Note: the PDK is modified. The flow below ran on IHP SG13G2 with a modified .lib file, in which the cells' delays, pin capacitances and power were randomly rescaled. The results are therefore not those of the original IHP SG13G2. The other PDK files (.lef, .gds, wire RC) are unchanged.

### src/rtl/vga_timing_gen.sv
// ---------------------------------------------------------------------------
// vga_timing_gen
//   VGA raster timing generator (640x480@60 by default) running entirely in
//   the clk_in domain. A clock divider produces a one-cycle pixel enable.
//   Horizontal and vertical counters advance on that enable. Sync, active
//   video and pixel coordinates are registered decodes of the counters.
//
// Ports
//   clk_in       in   board clock
//   rst_n        in   asynchronous active-low reset
//   en           in   run enable; low returns to the frame origin and holds
//   pix_en       out  one-clk_in-cycle pulse per pixel period
//   hsync        out  horizontal sync, SYNC_POL when asserted
//   vsync        out  vertical sync, SYNC_POL when asserted
//   video_on     out  high inside the visible window
//   x, y         out  pixel column/row while video_on, else 0
//   line_start   out  pulse with pix_en when the line restarts at h_cnt 0
//   frame_start  out  pulse with pix_en when the frame restarts at (0,0)
//
// Timing notes
//   pix_en, line_start and frame_start are registered alongside the counter
//   update. In the cycle where pix_en is high, h_cnt/v_cnt already hold the
//   pixel that this pulse starts. The decoded outputs follow one cycle later.
//
//   After reset, or after en has been low, the counters sit at the origin
//   in an "armed" state. The first pixel enable presents pixel (0,0)
//   without advancing the counters, and it carries line_start and
//   frame_start. Every later pulse advances the raster by one pixel. This
//   means a restarted raster always begins with a frame_start at the origin.
// ---------------------------------------------------------------------------
module vga_timing_gen #(
    parameter int CLK_DIV  = 2,
    parameter int H_ACTIVE = 640,
    parameter int H_FP     = 16,
    parameter int H_SYNC   = 96,
    parameter int H_BP     = 48,
    parameter int V_ACTIVE = 480,
    parameter int V_FP     = 10,
    parameter int V_SYNC   = 2,
    parameter int V_BP     = 33,
    parameter bit SYNC_POL = 1'b0
) (
    input  logic       clk_in,
    input  logic       rst_n,
    input  logic       en,
    output logic       pix_en,
    output logic       hsync,
    output logic       vsync,
    output logic       video_on,
    output logic [9:0] x,
    output logic [9:0] y,
    output logic       line_start,
    output logic       frame_start
);

    localparam int H_TOTAL = H_ACTIVE + H_FP + H_SYNC + H_BP;
    localparam int V_TOTAL = V_ACTIVE + V_FP + V_SYNC + V_BP;
    localparam int DIV_W   = (CLK_DIV > 1) ? $clog2(CLK_DIV) : 1;

    localparam logic [DIV_W-1:0] DIV_LAST = DIV_W'(CLK_DIV - 1);
    localparam logic [DIV_W-1:0] DIV_ONE  = DIV_W'(1);

    localparam logic [9:0] H_ACT_END  = 10'(H_ACTIVE);
    localparam logic [9:0] H_SYNC_BEG = 10'(H_ACTIVE + H_FP);
    localparam logic [9:0] H_SYNC_END = 10'(H_ACTIVE + H_FP + H_SYNC);
    localparam logic [9:0] H_LAST     = 10'(H_TOTAL - 1);
    localparam logic [9:0] V_ACT_END  = 10'(V_ACTIVE);
    localparam logic [9:0] V_SYNC_BEG = 10'(V_ACTIVE + V_FP);
    localparam logic [9:0] V_SYNC_END = 10'(V_ACTIVE + V_FP + V_SYNC);
    localparam logic [9:0] V_LAST     = 10'(V_TOTAL - 1);
    localparam logic [9:0] CNT_ONE    = 10'd1;

    // Raster phases. These are decoded from the counters, not stored, so
    // the phase can never disagree with the count.
    typedef enum logic [1:0] {
        H_ST_ACTIVE,
        H_ST_FP,
        H_ST_SYNC,
        H_ST_BP
    } h_state_t;

    typedef enum logic [1:0] {
        V_ST_ACTIVE,
        V_ST_FP,
        V_ST_SYNC,
        V_ST_BP
    } v_state_t;

    // State registers
    logic [DIV_W-1:0] div_reg, div_next;
    logic             armed_reg, armed_next;
    logic [9:0]       h_cnt_reg, h_cnt_next;
    logic [9:0]       v_cnt_reg, v_cnt_next;
    logic             pix_en_reg, pix_en_next;
    logic             line_start_reg, line_start_next;
    logic             frame_start_reg, frame_start_next;
    logic             hsync_reg, hsync_next;
    logic             vsync_reg, vsync_next;
    logic             video_on_reg, video_on_next;
    logic [9:0]       x_reg, x_next;
    logic [9:0]       y_reg, y_next;

    h_state_t h_state;
    v_state_t v_state;
    logic     tick;
    logic     decode_ok;

    // tick is high in the clk_in cycle that ends a pixel period.
    assign tick = en && (div_reg == DIV_LAST);

    // Phase decode of the current counters
    always_comb begin
        h_state = H_ST_BP;
        if (h_cnt_reg < H_ACT_END) begin
            h_state = H_ST_ACTIVE;
        end else if (h_cnt_reg < H_SYNC_BEG) begin
            h_state = H_ST_FP;
        end else if (h_cnt_reg < H_SYNC_END) begin
            h_state = H_ST_SYNC;
        end

        v_state = V_ST_BP;
        if (v_cnt_reg < V_ACT_END) begin
            v_state = V_ST_ACTIVE;
        end else if (v_cnt_reg < V_SYNC_BEG) begin
            v_state = V_ST_FP;
        end else if (v_cnt_reg < V_SYNC_END) begin
            v_state = V_ST_SYNC;
        end
    end

    // Divider, counters and start pulses
    always_comb begin
        div_next         = div_reg;
        armed_next       = armed_reg;
        h_cnt_next       = h_cnt_reg;
        v_cnt_next       = v_cnt_reg;
        pix_en_next      = 1'b0;
        line_start_next  = 1'b0;
        frame_start_next = 1'b0;

        if (!en) begin
            div_next   = '0;
            h_cnt_next = '0;
            v_cnt_next = '0;
            armed_next = 1'b1;
        end else begin
            div_next = (div_reg == DIV_LAST) ? '0 : div_reg + DIV_ONE;
            if (tick) begin
                pix_en_next = 1'b1;
                if (armed_reg) begin
                    // The first pixel after a restart is the origin itself.
                    armed_next       = 1'b0;
                    line_start_next  = 1'b1;
                    frame_start_next = 1'b1;
                end else if (h_cnt_reg == H_LAST) begin
                    h_cnt_next      = '0;
                    line_start_next = 1'b1;
                    if (v_cnt_reg == V_LAST) begin
                        v_cnt_next       = '0;
                        frame_start_next = 1'b1;
                    end else begin
                        v_cnt_next = v_cnt_reg + CNT_ONE;
                    end
                end else begin
                    h_cnt_next = h_cnt_reg + CNT_ONE;
                end
            end
        end
    end

    // Registered output decode. While armed, the counters have not yet
    // presented a pixel, so the outputs stay idle until the first pix_en.
    always_comb begin
        decode_ok     = en && !armed_reg;
        video_on_next = decode_ok && (h_state == H_ST_ACTIVE) &&
                        (v_state == V_ST_ACTIVE);
        x_next        = video_on_next ? h_cnt_reg : '0;
        y_next        = video_on_next ? v_cnt_reg : '0;
        hsync_next    = (decode_ok && (h_state == H_ST_SYNC)) ? SYNC_POL : ~SYNC_POL;
        vsync_next    = (decode_ok && (v_state == V_ST_SYNC)) ? SYNC_POL : ~SYNC_POL;
    end

    always_ff @(posedge clk_in or negedge rst_n) begin
        if (!rst_n) begin
            div_reg         <= '0;
            armed_reg       <= 1'b1;
            h_cnt_reg       <= '0;
            v_cnt_reg       <= '0;
            pix_en_reg      <= 1'b0;
            line_start_reg  <= 1'b0;
            frame_start_reg <= 1'b0;
            hsync_reg       <= ~SYNC_POL;
            vsync_reg       <= ~SYNC_POL;
            video_on_reg    <= 1'b0;
            x_reg           <= '0;
            y_reg           <= '0;
        end else begin
            div_reg         <= div_next;
            armed_reg       <= armed_next;
            h_cnt_reg       <= h_cnt_next;
            v_cnt_reg       <= v_cnt_next;
            pix_en_reg      <= pix_en_next;
            line_start_reg  <= line_start_next;
            frame_start_reg <= frame_start_next;
            hsync_reg       <= hsync_next;
            vsync_reg       <= vsync_next;
            video_on_reg    <= video_on_next;
            x_reg           <= x_next;
            y_reg           <= y_next;
        end
    end

    assign pix_en      = pix_en_reg;
    assign line_start  = line_start_reg;
    assign frame_start = frame_start_reg;
    assign hsync       = hsync_reg;
    assign vsync       = vsync_reg;
    assign video_on    = video_on_reg;
    assign x           = x_reg;
    assign y           = y_reg;

endmodule

### config.mk
export PLATFORM = ihp-sg13g2
export DESIGN_NAME = vga_timing_gen
export DESIGN_NICKNAME = d
export VERILOG_FILES = /design/src/rtl/vga_timing_gen.sv
export SDC_FILE = /design/constraint.sdc
export NUM_CORES = 1
export LEC_CHECK = 0
export BUFFER_PORTS_ARGS = -buffer_cell sg13g2_buf_2
export CAP_MARGIN = 20
export CORE_AREA = 18 18 112 115
export CTS_CLUSTER_DIAMETER = 40
export DETAILED_ROUTE_END_ITERATION = 7
export DIE_AREA = 0 0 130 133
export HOLD_SLACK_MARGIN = 0.05
export LIB_FILES = /design/modified/sg13g2_stdcell_typ_1p20V_25C.lib
export REMOVE_ABC_BUFFERS = 1
export SETUP_SLACK_MARGIN = 0.05
export SLEW_MARGIN = 20
export SYNTH_ARGS = -nofsm -noshare
export SYNTH_HDL_FRONTEND = slang
export SYNTH_SLANG_ARGS = --single-unit
### constraint.sdc
create_clock -name clk_in -period 2.53 [get_ports clk_in]
set_input_delay 0.253 -clock clk_in [delete_from_list [all_inputs] [get_ports clk_in]]
set_output_delay 0.253 -clock clk_in [all_outputs]
set_load 0.05 [all_outputs]
### ihp-sg13g2_excerpts/config.mk
# Some lines of ihp-sg13g2/config.mk
# The design's config.mk overrides what is set with ?=.
export DONT_USE_CELLS += \
sg13g2_lgcp_1 \
sg13g2_sighold \
sg13g2_slgcp_1 \
sg13g2_dfrbp_2
export MIN_ROUTING_LAYER    ?= Metal2
export MAX_ROUTING_LAYER    ?= Metal5
### ihp-sg13g2_excerpts/tech.lef
# Some lines of ihp-sg13g2/lef/sg13g2_tech.lef
LAYER Metal1
  TYPE ROUTING ;
  DIRECTION HORIZONTAL ;
  PITCH 0.42 ;
  WIDTH 0.16 ;
END Metal1
LAYER Metal2
  TYPE ROUTING ;
  DIRECTION VERTICAL ;
  PITCH 0.48 ;
  WIDTH 0.20 ;
END Metal2
LAYER Metal3
  TYPE ROUTING ;
  DIRECTION HORIZONTAL ;
  PITCH 0.42 ;
  WIDTH 0.20 ;
END Metal3
LAYER Metal4
  TYPE ROUTING ;
  DIRECTION VERTICAL ;
  PITCH 0.48 ;
  WIDTH 0.20 ;
END Metal4
LAYER Metal5
  TYPE ROUTING ;
  DIRECTION HORIZONTAL ;
  PITCH 0.42 ;
  WIDTH 0.20 ;
END Metal5
# Some lines of ihp-sg13g2/lef/sg13g2_stdcell.lef
SITE CoreSite
  CLASS CORE ;
  SIZE 0.48 BY 3.78 ;
END CoreSite
### ihp-sg13g2_excerpts/setRC.tcl
# Some lines of ihp-sg13g2/setRC.tcl
# Resistance in kohm and capacitance in pF, per um of wire. Final timing uses extracted values instead.
set_layer_rc -layer Metal2 -resistance 2.53519E-03 -capacitance 1.69121E-04
set_layer_rc -layer Metal3 -resistance 1.54329E-03 -capacitance 1.82832E-04
set_layer_rc -layer Metal4 -resistance 6.31424E-04 -capacitance 1.66454E-04
set_layer_rc -layer Metal5 -resistance 6.84051E-04 -capacitance 8.57431E-05
set_wire_rc -signal -resistance 2.07259E-03 -capacitance 1.73072E-04
set_wire_rc -clock -resistance 2.48603E-03 -capacitance 1.44812E-04
### ihp-sg13g2_excerpts/modified/cells.lib
/* Modified .lib (not the original IHP SG13G2 values) */
/* An excerpt, not the whole library; the values are the modified ones that the flow read. It holds,
   for a selection of cell families, the type with the most instances after synthesis of run 1. It
   also covers part of the worst setup path after layout of run 1. Some of that path's arcs have
   their delay table, with only the index points near the path's slews and loads. Further tables are
   examples, with their first few index points only. Other cells, attributes and tables are omitted.
   */
/* /design/modified/sg13g2_stdcell_typ_1p20V_25C.lib (modified) */
library (sg13g2_stdcell_typ_1p20V_25C) {
  delay_model : table_lookup;
  capacitive_load_unit (1,pf);
  leakage_power_unit : "1pW";
  time_unit : "1ns";
  voltage_unit : "1V";
  nom_voltage : 1.2;
  power_lut_template (POWER_7x7ds1) {
    variable_1 : input_transition_time;
    variable_2 : total_output_net_capacitance;
  }
  lu_table_template (TIMING_DELAY_7x7ds1) {
    variable_1 : input_net_transition;
    variable_2 : total_output_net_capacitance;
  }
  power_lut_template (passive_POWER_7x1ds1) {
    variable_1 : input_transition_time;
  }
  cell (sg13g2_a21oi_1) {
    area : 9.072;
    cell_leakage_power : 105.319;
    pin (Y) {
      direction : "output";
      function : "!((A1*A2)+B1)";
      max_capacitance : 0.3;
      timing () {
        related_pin : "A1";
        timing_sense : negative_unate;
        timing_type : combinational;
        cell_fall (TIMING_DELAY_7x7ds1) {
          index_1 ("0.3294, 0.6408");
          index_2 ("0.001, 0.0234, 0.039");
          values ( \
            "0.121095, 0.293492, 0.379282", \
            "0.159173, 0.387784, 0.496054" \
          );
        }
      }
    }
    pin (A1) {
      direction : "input";
      capacitance : 0.00388796;
    }
    pin (A2) {
      direction : "input";
      capacitance : 0.00393384;
    }
    pin (B1) {
      direction : "input";
      capacitance : 0.00371299;
    }
  }
  cell (sg13g2_and2_1) {
    area : 9.072;
    cell_leakage_power : 64.6767;
    pin (X) {
      direction : "output";
      function : "(A*B)";
      max_capacitance : 0.3;
      timing () {
        related_pin : "A";
        timing_sense : positive_unate;
        timing_type : combinational;
        cell_rise (TIMING_DELAY_7x7ds1) {
          index_1 ("0.0186, 0.0966");
          index_2 ("0.001, 0.0234");
          values ( \
            "0.0716013, 0.145889", \
            "0.106366, 0.181705" \
          );
        }
      }
      internal_power () {
        related_pin : "B";
        rise_power (POWER_7x7ds1) {
          index_1 ("0.0186, 0.0966");
          index_2 ("0.001, 0.0234, 0.039");
          values ( \
            "0.00762843, 0.00802133, 0.00802362", \
            "0.00738776, 0.00773947, 0.00783351" \
          );
        }
      }
    }
    pin (A) {
      direction : "input";
      capacitance : 0.00241543;
    }
    pin (B) {
      direction : "input";
      capacitance : 0.00240931;
    }
  }
  cell (sg13g2_buf_1) {
    area : 7.2576;
    cell_leakage_power : 52.9522;
    pin (X) {
      direction : "output";
      function : "A";
      max_capacitance : 0.3;
      timing () {
        related_pin : "A";
        timing_sense : positive_unate;
        timing_type : combinational;
        cell_rise (TIMING_DELAY_7x7ds1) {
          index_1 ("0.0186, 0.0966");
          index_2 ("0.001, 0.0234");
          values ( \
            "0.0377727, 0.0876394", \
            "0.0630605, 0.113413" \
          );
        }
      }
    }
    pin (A) {
      direction : "input";
      capacitance : 0.00262553;
    }
  }
  cell (sg13g2_dfrbpq_1) {
    area : 48.9888;
    cell_leakage_power : 255.258;
    pin (Q) {
      direction : "output";
      function : "IQ";
      max_capacitance : 0.3;
      timing () {
        related_pin : "CLK";
        timing_sense : non_unate;
        timing_type : rising_edge;
        cell_rise (TIMING_DELAY_7x7ds1) {
          index_1 ("0.0186, 0.0966, 0.174");
          index_2 ("0.039, 0.0648");
          values ( \
            "0.222492, 0.282863", \
            "0.254633, 0.314703", \
            "0.276084, 0.336144" \
          );
        }
      }
    }
    pin (CLK) {
      direction : "input";
      capacitance : 0.00293586;
      internal_power () {
        rise_power (passive_POWER_7x1ds1) {
          index_1 ("0.0186, 0.0966");
          values ( \
            "0.00883744, 0.0085284" \
          );
        }
      }
    }
    pin (D) {
      direction : "input";
      capacitance : 0.0015048;
    }
    pin (RESET_B) {
      direction : "input";
      capacitance : 0.00539186;
    }
    ff (IQ,IQN) {
      clear : "RESET_B'";
      clocked_on : "CLK";
      next_state : "D";
    }
  }
  cell (sg13g2_inv_1) {
    area : 5.4432;
    cell_leakage_power : 44.1022;
    pin (Y) {
      direction : "output";
      function : "!(A)";
      max_capacitance : 0.3;
      timing () {
        related_pin : "A";
        timing_sense : negative_unate;
        timing_type : combinational;
        cell_rise (TIMING_DELAY_7x7ds1) {
          index_1 ("0.0186, 0.0966");
          index_2 ("0.001, 0.0234");
          values ( \
            "0.0166574, 0.0687665", \
            "0.0322651, 0.103177" \
          );
        }
      }
    }
    pin (A) {
      direction : "input";
      capacitance : 0.0030395;
    }
  }
  cell (sg13g2_mux2_1) {
    area : 18.144;
    cell_leakage_power : 147.803;
    pin (X) {
      direction : "output";
      function : "(!S*A0)+(S*A1)";
      max_capacitance : 0.3;
      timing () {
        related_pin : "A0";
        timing_sense : positive_unate;
        timing_type : combinational;
        cell_rise (TIMING_DELAY_7x7ds1) {
          index_1 ("0.0186, 0.0966");
          index_2 ("0.001, 0.0234");
          values ( \
            "0.0489904, 0.092782", \
            "0.0710123, 0.11501" \
          );
        }
      }
    }
    pin (A0) {
      direction : "input";
      capacitance : 0.00294738;
    }
    pin (A1) {
      direction : "input";
      capacitance : 0.00305769;
    }
    pin (S) {
      direction : "input";
      capacitance : 0.00535333;
    }
  }
  cell (sg13g2_nand3_1) {
    area : 9.072;
    cell_leakage_power : 47.0798;
    pin (Y) {
      direction : "output";
      function : "!(A*B*C)";
      max_capacitance : 0.3;
    }
    pin (A) {
      direction : "input";
      capacitance : 0.00423326;
    }
    pin (B) {
      direction : "input";
      capacitance : 0.00442395;
    }
    pin (C) {
      direction : "input";
      capacitance : 0.00437938;
    }
  }
  cell (sg13g2_nand4_1) {
    area : 10.8864;
    pin (Y) {
      direction : "output";
      function : "!(A*B*C*D)";
      max_capacitance : 0.3;
      timing () {
        related_pin : "D";
        timing_sense : negative_unate;
        timing_type : combinational;
        cell_fall (TIMING_DELAY_7x7ds1) {
          index_1 ("0.0966, 0.174, 0.3294");
          index_2 ("0.0234, 0.039, 0.0648");
          values ( \
            "0.208789, 0.297284, 0.443374", \
            "0.225674, 0.314556, 0.460624", \
            "0.254891, 0.346008, 0.493151" \
          );
        }
      }
    }
    pin (A) {
      direction : "input";
      capacitance : 0.00422041;
    }
    pin (B) {
      direction : "input";
      capacitance : 0.0044252;
    }
    pin (C) {
      direction : "input";
      capacitance : 0.00445273;
    }
    pin (D) {
      direction : "input";
      capacitance : 0.00440903;
    }
  }
  cell (sg13g2_nor2_1) {
    area : 7.2576;
    cell_leakage_power : 72.9727;
    pin (Y) {
      direction : "output";
      function : "!(A+B)";
      max_capacitance : 0.3;
      internal_power () {
        related_pin : "B";
        rise_power (POWER_7x7ds1) {
          index_1 ("0.0186, 0.0966");
          index_2 ("0.001, 0.0234");
          values ( \
            "0.00143851, 0.00170757", \
            "0.00138479, 0.00154445" \
          );
        }
      }
    }
    pin (A) {
      direction : "input";
      capacitance : 0.00367922;
    }
    pin (B) {
      direction : "input";
      capacitance : 0.00353206;
    }
  }
  cell (sg13g2_nor4_2) {
    area : 21.7728;
    pin (Y) {
      direction : "output";
      function : "!(A+B+C+D)";
      max_capacitance : 0.6;
      timing () {
        related_pin : "D";
        timing_sense : negative_unate;
        timing_type : combinational;
        cell_rise (TIMING_DELAY_7x7ds1) {
          index_1 ("0.0966, 0.174, 0.3294");
          index_2 ("0.0468, 0.078");
          values ( \
            "0.361876, 0.545446", \
            "0.388908, 0.5723", \
            "0.445886, 0.630368" \
          );
        }
      }
    }
    pin (A) {
      direction : "input";
      capacitance : 0.00696824;
    }
    pin (B) {
      direction : "input";
      capacitance : 0.00691776;
    }
    pin (C) {
      direction : "input";
      capacitance : 0.00686319;
    }
    pin (D) {
      direction : "input";
      capacitance : 0.0066961;
    }
  }
  cell (sg13g2_o21ai_1) {
    area : 9.072;
    cell_leakage_power : 120.308;
    pin (Y) {
      direction : "output";
      function : "!((A1+A2)*B1)";
      max_capacitance : 0.3;
      timing () {
        related_pin : "A2";
        timing_sense : negative_unate;
        timing_type : combinational;
        cell_rise (TIMING_DELAY_7x7ds1) {
          index_1 ("0.0966, 0.174");
          index_2 ("0.001, 0.0234");
          values ( \
            "0.0606492, 0.173874", \
            "0.074894, 0.197889" \
          );
        }
      }
    }
    pin (A1) {
      direction : "input";
      capacitance : 0.00475389;
    }
    pin (A2) {
      direction : "input";
      capacitance : 0.00471025;
    }
    pin (B1) {
      direction : "input";
      capacitance : 0.00452558;
    }
  }
  cell (sg13g2_or4_2) {
    area : 16.3296;
    cell_leakage_power : 79.9399;
    pin (X) {
      direction : "output";
      function : "(A+B+C+D)";
      max_capacitance : 0.6;
      timing () {
        related_pin : "A";
        timing_sense : positive_unate;
        timing_type : combinational;
        cell_rise (TIMING_DELAY_7x7ds1) {
          index_1 ("0.0186, 0.0966");
          index_2 ("0.001, 0.0468");
          values ( \
            "0.0450746, 0.0889355", \
            "0.0713974, 0.115403" \
          );
        }
      }
    }
    pin (A) {
      direction : "input";
      capacitance : 0.00249088;
    }
    pin (B) {
      direction : "input";
      capacitance : 0.00242028;
    }
    pin (C) {
      direction : "input";
      capacitance : 0.0023896;
    }
    pin (D) {
      direction : "input";
      capacitance : 0.00230672;
    }
  }
  cell (sg13g2_tielo) {
    area : 7.2576;
    cell_leakage_power : 41.6506;
    pin (L_LO) {
      direction : "output";
      function : "0";
    }
  }
  cell (sg13g2_xnor2_1) {
    area : 14.5152;
    cell_leakage_power : 111.017;
    pin (Y) {
      direction : "output";
      function : "!(A^B)";
      max_capacitance : 0.3;
      timing () {
        related_pin : "A";
        timing_sense : non_unate;
        timing_type : combinational;
        cell_rise (TIMING_DELAY_7x7ds1) {
          index_1 ("0.0186, 0.0966, 0.174");
          index_2 ("0.001, 0.0234, 0.039");
          values ( \
            "0.0478686, 0.164045, 0.243185", \
            "0.0721053, 0.192353, 0.271814", \
            "0.0871615, 0.216803, 0.29695" \
          );
        }
      }
    }
    pin (A) {
      direction : "input";
      capacitance : 0.00635262;
    }
    pin (B) {
      direction : "input";
      capacitance : 0.00574979;
    }
  }
}
# results with the modified .lib
# Cells and area after synthesis of run 1, for the excerpt's cell types
synth_cell_usage:
  columns: ["cell_type", "n", "area_um2"]
  rows:
  - ["dfrbpq_1", 47, 2302.5]
  - ["and2_1", 24, 217.7]
  - ["nor2_1", 18, 130.6]
  - ["nand3_1", 13, 117.9]
  - ["inv_1", 12, 65.3]
  - ["buf_1", 11, 79.8]
  - ["nand4_1", 10, 108.9]
  - ["o21ai_1", 10, 90.7]
  - ["a21oi_1", 7, 63.5]
  - ["xnor2_1", 4, 58.1]
  - ["mux2_1", 3, 54.4]
  - ["or4_2", 2, 32.7]
  - ["nor4_2", 1, 21.8]
  - ["tielo", 1, 7.3]
  - ["types not in the excerpt (12)", 41, 453.6]
  - ["all cells", 204, 3804.8]

# Worst setup path after layout of run 1, arc by arc
# With extracted wires. A load is pins plus wire; the timer also models wire resistance, so a delay can differ from the table's value at that load.
layout_launch:
  path_kind: "register -> register"
  launch_clock_arrival_ns: 0.1713
layout_arcs:
  columns: ["cell_type", "arc", "edge_in_out", "input_wire_delay_ns", "in_slew_ns", "output_load_pF", "arc_delay_ns"]
  rows:
  - ["dfrbpq_1", "CLK to Q", "rise to rise", 0.0000, 0.0341, 0.0443, 0.2409]
  - ["nand4_1", "D to Y", "rise to fall", 0.0003, 0.1547, 0.0352, 0.2885]
  - ["nor4_2", "D to Y", "fall to rise", 0.0006, 0.2914, 0.0500, 0.4506]
  - ["a21oi_1", "A1 to Y", "rise to fall", 0.0008, 0.4678, 0.0056, 0.1786]
  - ["o21ai_1", "A2 to Y", "fall to rise", 0.0000, 0.1289, 0.0024, 0.0739]
layout_capture:
  arrival_ns: 1.4056
  t_required_ns: 2.5962
  slack_ns: 1.1906

# results with the modified .lib
==> results_dict.tcl, run 1 <==
set metrics [dict create \
    seq_area_um2 2300 \
    initial_core_util_pct 43.0 \
    utilization_pct 47.3 \
    fin_worst_skew_ns 0.00454 \
    cp-startpoint "div_reg$_DFF_PN0_" \
    grtUsagemetal2_pct 12.8 \
    end_kind "flop" \
    powerDensity_nw_per_um2 259 \
    syn_area_um2 3800 \
    rr_startpoint "div_reg$_DFF_PN0_" \
    h-tree-depth 3 \
    peakVddDrop_mv 2.70 \
    timing.fmax_ghz 0.747 \
    timing.hold.ws_ns 0.228 \
    via_per_inst 6.21 \
    syn_avg_cell_area_um2 18.7 \
    clock_path_buffers 2 \
    syn_inst 204 \
    clk_pin_slew_ns 0.03 \
    gp_congestion 0.469 \
    power.static_leakage_uw 0.214 \
    synthFlopType "dfrbpq_1" \
    diodes 0 \
    rsz0062_at_grt "no" \
    drv_fanout 0 \
    layout_setup_ws_ns 1.19 \
    preCtsSetupSlack_ns 1.22 \
    crit_path_max_fanout 8 \
    drtIter0Drc 86 \
    multi_input_area_um2 1300 \
    rows 25 \
    dr.pass1.iters 4 \
    r2r_cells 4 \
    arrival_ns 1.41 \
    cts_inserted_buffers 9 \
    grt_pass1_vias 1556 \
    cts_root_buf "buf_4" \
    outcome "complete, no violations" \
    maxCapViolations 0 \
    wl_per_cell_um 23.0 \
    synth_seq_cells 47 \
    clock_latency_ns 0.17 \
    setup_viol 0 \
    grt_max_degree 9 \
    fin_nets 249 \
    drive_gt1_share_pct 15.9 \
    n_tap_cell 0 \
    setup_tns_ns 0 \
    seq_area_frac_synth_pct 60.5 \
    die_area_um2 17300 \
    cts_resized 0 \
    core_um2 8850 \
    area_growth_pct 9.92 \
    grt_use_metal3_pct 7.87 \
    critical_path_required_ns 2.60 \
    report.final.hold_viol_count 0 \
    cts_setup_buffers 0 \
    yosys_warnings 1 \
    reg2reg_slack_ns 1.19 \
    synth_top_area_share_pct 60.5 \
    maxSlewHeadroom_pct 81.3 \
    grt_overflow 0 \
    ys_top_cells_by_count "dfrbpq_1 (47), and2_1 (24), nor2_1 (18)" \
    startpoint_type "flop" \
    hp-class "in2async" \
    dr_wl_metal4_um 89 \
    antenna_found_initial 0 \
    yosysTopAreaCell "dfrbpq_1" \
    reg2reg_to "v_cnt_reg[2]$_DFFE_PN0P_" \
    numClockSinks 47 \
    power_uw 1080 \
    grt_util_all_layers_pct 4.99 \
    yosys.cell_count.top_type "dfrbpq_1" \
    die_w_um 130 \
    num_io_pins 29 \
    n_fill_cell 515 \
    route.metal3.wl_um 2600 \
    io_buffers 27 \
    worst_pin_slew_ns 0.468 \
    num_vias 1521 \
    ys_types 26 \
    route.detailed.drc 0 \
    drt-metal2-wl_um 2950 \
    fin_crit_ns 1.34 \
    synth_area_leaders "dfrbpq_1 (61%), and2_1 (5.7%), nor2_1 (3.4%), nand3_1 (3.1%), nand4_1 (2.9%)" \
    dp_hpwl_um 4250 \
    die_h_um 133 \
    worstSetupPathType "reg2reg" \
    use_metal4_pct 0 \
    totalWireLength_um 5640 \
    ant_nets 0 \
    drv_slew 0 \
    grt-busiest-layer "Metal2" \
    cts_tree "done" \
    finalCritPeriodShare_pct 52.9 \
    holdBufCountCts 0 \
    grt_pass1_wl_um 9660 \
]
==> cells by family (layout without fill, tap and decap cells) <==
kind of cell | count (synthesis) | after routing | synth area share (%)
AO/OA/AOI/OAI | 17 | 17 | 4.05
buffers and inverters | 25 | 66 | 5.05
multiplexers | 3 | 3 | 1.43
flip-flops | 47 | 47 | 60.5
other | 1 | 1 | 0.191
AND/OR/NAND/NOR | 103 | 103 | 25.7
XOR/XNOR | 8 | 8 | 3.05
==> how the worst max path moves through the flow <==
| stage | endpoint | cells after the start | slack [ns] |
|---|---|---|---|
| floorplan | v_cnt_reg[2]$_DFFE_PN0P_ | 4 | 1.45 |
| global placement | v_cnt_reg[2]$_DFFE_PN0P_ | 4 | 1.26 |
| detailed placement | v_cnt_reg[2]$_DFFE_PN0P_ | 4 | 1.22 |
| CTS | v_cnt_reg[2]$_DFFE_PN0P_ | 4 | 1.20 |
| global route | v_cnt_reg[1]$_DFFE_PN0P_ | 4 | 1.06 |
| finish | v_cnt_reg[2]$_DFFE_PN0P_ | 4 | 1.19 |
==> power breakdown <==
| part | internal, uW | switching [uW] |
|---|---|---|
| clock | 80.8 | 153 |
| combinational | 5.91 | 31.2 |
| sequential | 810 | 3.63 |
==> per-layer routing <==
layer | vias up | share of wire [%]
Metal1 | 811 | -
Metal2 | 689 | 52
Metal3 | 21 | 46
Metal4 | 0 | 1.6
Metal5 | - | 0
==> per-stage QoR <==
stage	cells	cell area, um2
after global routing	245	4180
after CTS	245	4180
after detailed placement	235	4050
after floorplan	191	3680
final	245	4180
after global placement	235	4050
==> layout make-up <==
class,count,area share [%]
clock buffers,9,3.12
repair buffers,44,8.81
flip-flops and latches,47,55.1
multi-input cells,131,31.1
inverters,12,1.56
clock inverters,1,0.130
tie cells,1,0.174
==> critical path, stage by stage (launching register included) <==
cell	delay [ns]
dfrbpq_1	0.24
nand4_1	0.29
nor4_2	0.45
a21oi_1	0.18
o21ai_1	0.07
==> cells in the final DEF, fill, tap and decap left out <==
cell,instances
mux2_1,3
or3_1,2
xnor2_1,4
nand4_1,10
tielo,1
nor2b_1,1
nor4_1,7
or4_1,1
buf_1,17
nand3b_1,4
nor3_1,6
o21ai_1,10
inv_1,13
nand3_1,13
nand2_1,10
and3_1,1
buf_2,27
dfrbpq_1,47
xor2_1,4
buf_4,9
nor4_2,1
and2_1,24
and4_1,1
or4_2,2
or2_1,2
a21oi_1,7
nor2_1,18
Power figures use the tool's default switching activity.
==> run 2, diff against run 1 <==
- clock period: 2.53 -> 1.3 ns (I/O delays scaled with it)
# results with the modified .lib
==> run 2 against run 1 <==
Effect of this change: critical path type unchanged; fmax increased by 33%; routed wire length grew 5.9%; register-to-register slack got worse by 0.90 ns; power rose by 96%; largest cell class unchanged; highest routed layer unchanged; core utilization increased by 0.35 points.
==> results_dict.tcl, run 2 (synthesis results as in run 1) <==
set metrics [dict create \
    cts_resized 0 \
    arrival_ns 1.09 \
    rows 25 \
    outcome "complete, no violations" \
    hp-class "in2reg" \
    clock_path_buffers 2 \
    setup_tns_ns 0 \
    dr_wl_metal4_um 14 \
    n_tap_cell 0 \
    grt_pass1_wl_um 9930 \
    fin_crit_ns 1.01 \
    clock_latency_ns 0.17 \
    final_cell_mix "dfrbpq_1 (47), buf_2 (28), and2_1 (24), buf_1 (20), nor2_1 (18)" \
    dpl.cell_count 239 \
    powerDensity_nw_per_um2 504 \
    finalCritPeriodShare_pct 77.7 \
    num_io_pins 29 \
    drtIter0Drc 92 \
    io_buffers 27 \
    grt_max_degree 9 \
    gp_congestion 0.471 \
    end_kind "flop" \
    crit_buf_inv 0 \
    seq_area_um2 2300 \
    maxCapViolations 0 \
    dp_hpwl_um 4480 \
    crit_path_max_fanout 8 \
    dr.pass1.iters 4 \
    peakVddDrop_mv 3.20 \
    drive_gt1_share_pct 16.1 \
    maxSlewHeadroom_pct 91.9 \
    setup_viol 0 \
    cts_root_buf "buf_4" \
    worstSetupPathType "reg2reg" \
    antenna_found_initial 0 \
    num_vias 1539 \
    hold_depth 3 \
    fin_worst_skew_ns 0.00542 \
    rsz0062_at_grt "no" \
    initial_core_util_pct 43.0 \
    n_fill_cell 520 \
    worst_pin_slew_ns 0.202 \
    ant_nets 0 \
    crit_family "simple AND/OR/NAND/NOR gates" \
    grt_util_all_layers_pct 5.17 \
    numClockSinks 47 \
    h-tree-depth 3 \
    core_um2 8850 \
    cts_tree "done" \
    die_h_um 133 \
    fin_nets 253 \
    slowest_delay_ns 0.25 \
    route.metal3.wl_um 2740 \
    timing.fmax_ghz 0.991 \
    route.detailed.drc 0 \
    crit_slowest_cell "dfrbpq_1" \
    clk_pin_slew_ns 0.04 \
    drv_slew 0 \
    diodes 0 \
    die_w_um 130 \
    area_growth_pct 10.7 \
    finalNonFillerCells 249 \
    drv_fanout 0 \
    multi_input_area_um2 1300 \
    final_common_cell "dfrbpq_1" \
    power.static_leakage_uw 0.211 \
    r2r_cells 4 \
    wl_per_cell_um 24.0 \
    report.final.hold_viol_count 0 \
    critical_path_required_ns 1.38 \
    critical_path_cell_count 4 \
    drt-metal2-wl_um 3220 \
    die_area_um2 17300 \
    cts_setup_buffers 0 \
    totalWireLength_um 5970 \
    via_per_inst 6.18 \
    cts_inserted_buffers 9 \
    holdBufCountCts 0 \
    startpoint_type "flop" \
    cp_cell_sequence "nand4_1 -> or4_2 -> nor4_1 -> mux2_1" \
    grt_pass1_vias 1630 \
    grt_overflow 0 \
]
run 2: cell types whose count changed in the layout (fill, tap and decap cells not counted), sizes merged:
cell  before  now
buf       53   57
run 2: worst paths after layout:
kind / slack (ns) / from / endpoint
hold reg to reg: 0.29 / v_cnt_reg[4]$_DFFE_PN0P_ / v_cnt_reg[4]$_DFFE_PN0P_
max in group asynchronous: 0.79 / rst_n / y[4]$_DFF_PN0_
min in group asynchronous: 0.14 / rst_n / h_cnt_reg[0]$_DFFE_PN0P_
setup reg to reg: 0.29 / div_reg$_DFF_PN0_ / v_cnt_reg[8]$_DFFE_PN0P_
setup / recovery: 0.29 / div_reg$_DFF_PN0_ / v_cnt_reg[8]$_DFFE_PN0P_
hold / removal: 0.12 / en / v_cnt_reg[9]$_DFFE_PN0P_
run 2: area by class of cell:
class / count / share of cell area [%]
Multi-Input combinational cell: 131 / 30.9
Clock buffer: 9 / 3.10
Timing Repair Buffer: 48 / 9.47
Inverter: 12 / 1.55
Clock inverter: 1 / 0.129
Tie cell: 1 / 0.172
Sequential cell: 47 / 54.7
run 2: routing by layer:
metal,vias to the layer above,share of wire [%],global-route usage (%)
Metal4,0,0.23,0
Metal2,709,54,13.6
Metal1,822,-,-
Metal5,-,0,0
Metal3,8,46,7.89
run 2: power breakdown:
part           internal (uW)  switching (uW)  total, uW
sequential              1580            9.60       1580
clock                    157             312        469
combinational           12.0            58.1       70.1
total                   1740             379       2120
run 2: worst reg2reg max path, stage delays in order, from the launching register on:
cell      delay [ns]
dfrbpq_1        0.25
nand4_1         0.18
or4_2           0.18
nor4_1          0.19
mux2_1          0.13
run 2: per-stage QoR:
| step | total power, uW | hold slack (ns) | utilization (%) | cell area [um2] | setup WS (ns) |
|---|---|---|---|---|---|
| floorplan | 1630 | 0.195 | - | 3680 | 0.219 |
| global placement | 1670 | 0.279 | 46.1 | 4080 | 0.319 |
| detailed placement | 1670 | 0.282 | 46.1 | 4080 | 0.303 |
| finish | 2120 | 0.120 | 47.6 | 4210 | 0.291 |
| global route | 2200 | 0.117 | 47.6 | 4210 | 0.159 |
| CTS | 2140 | 0.115 | 47.6 | 4210 | 0.292 |
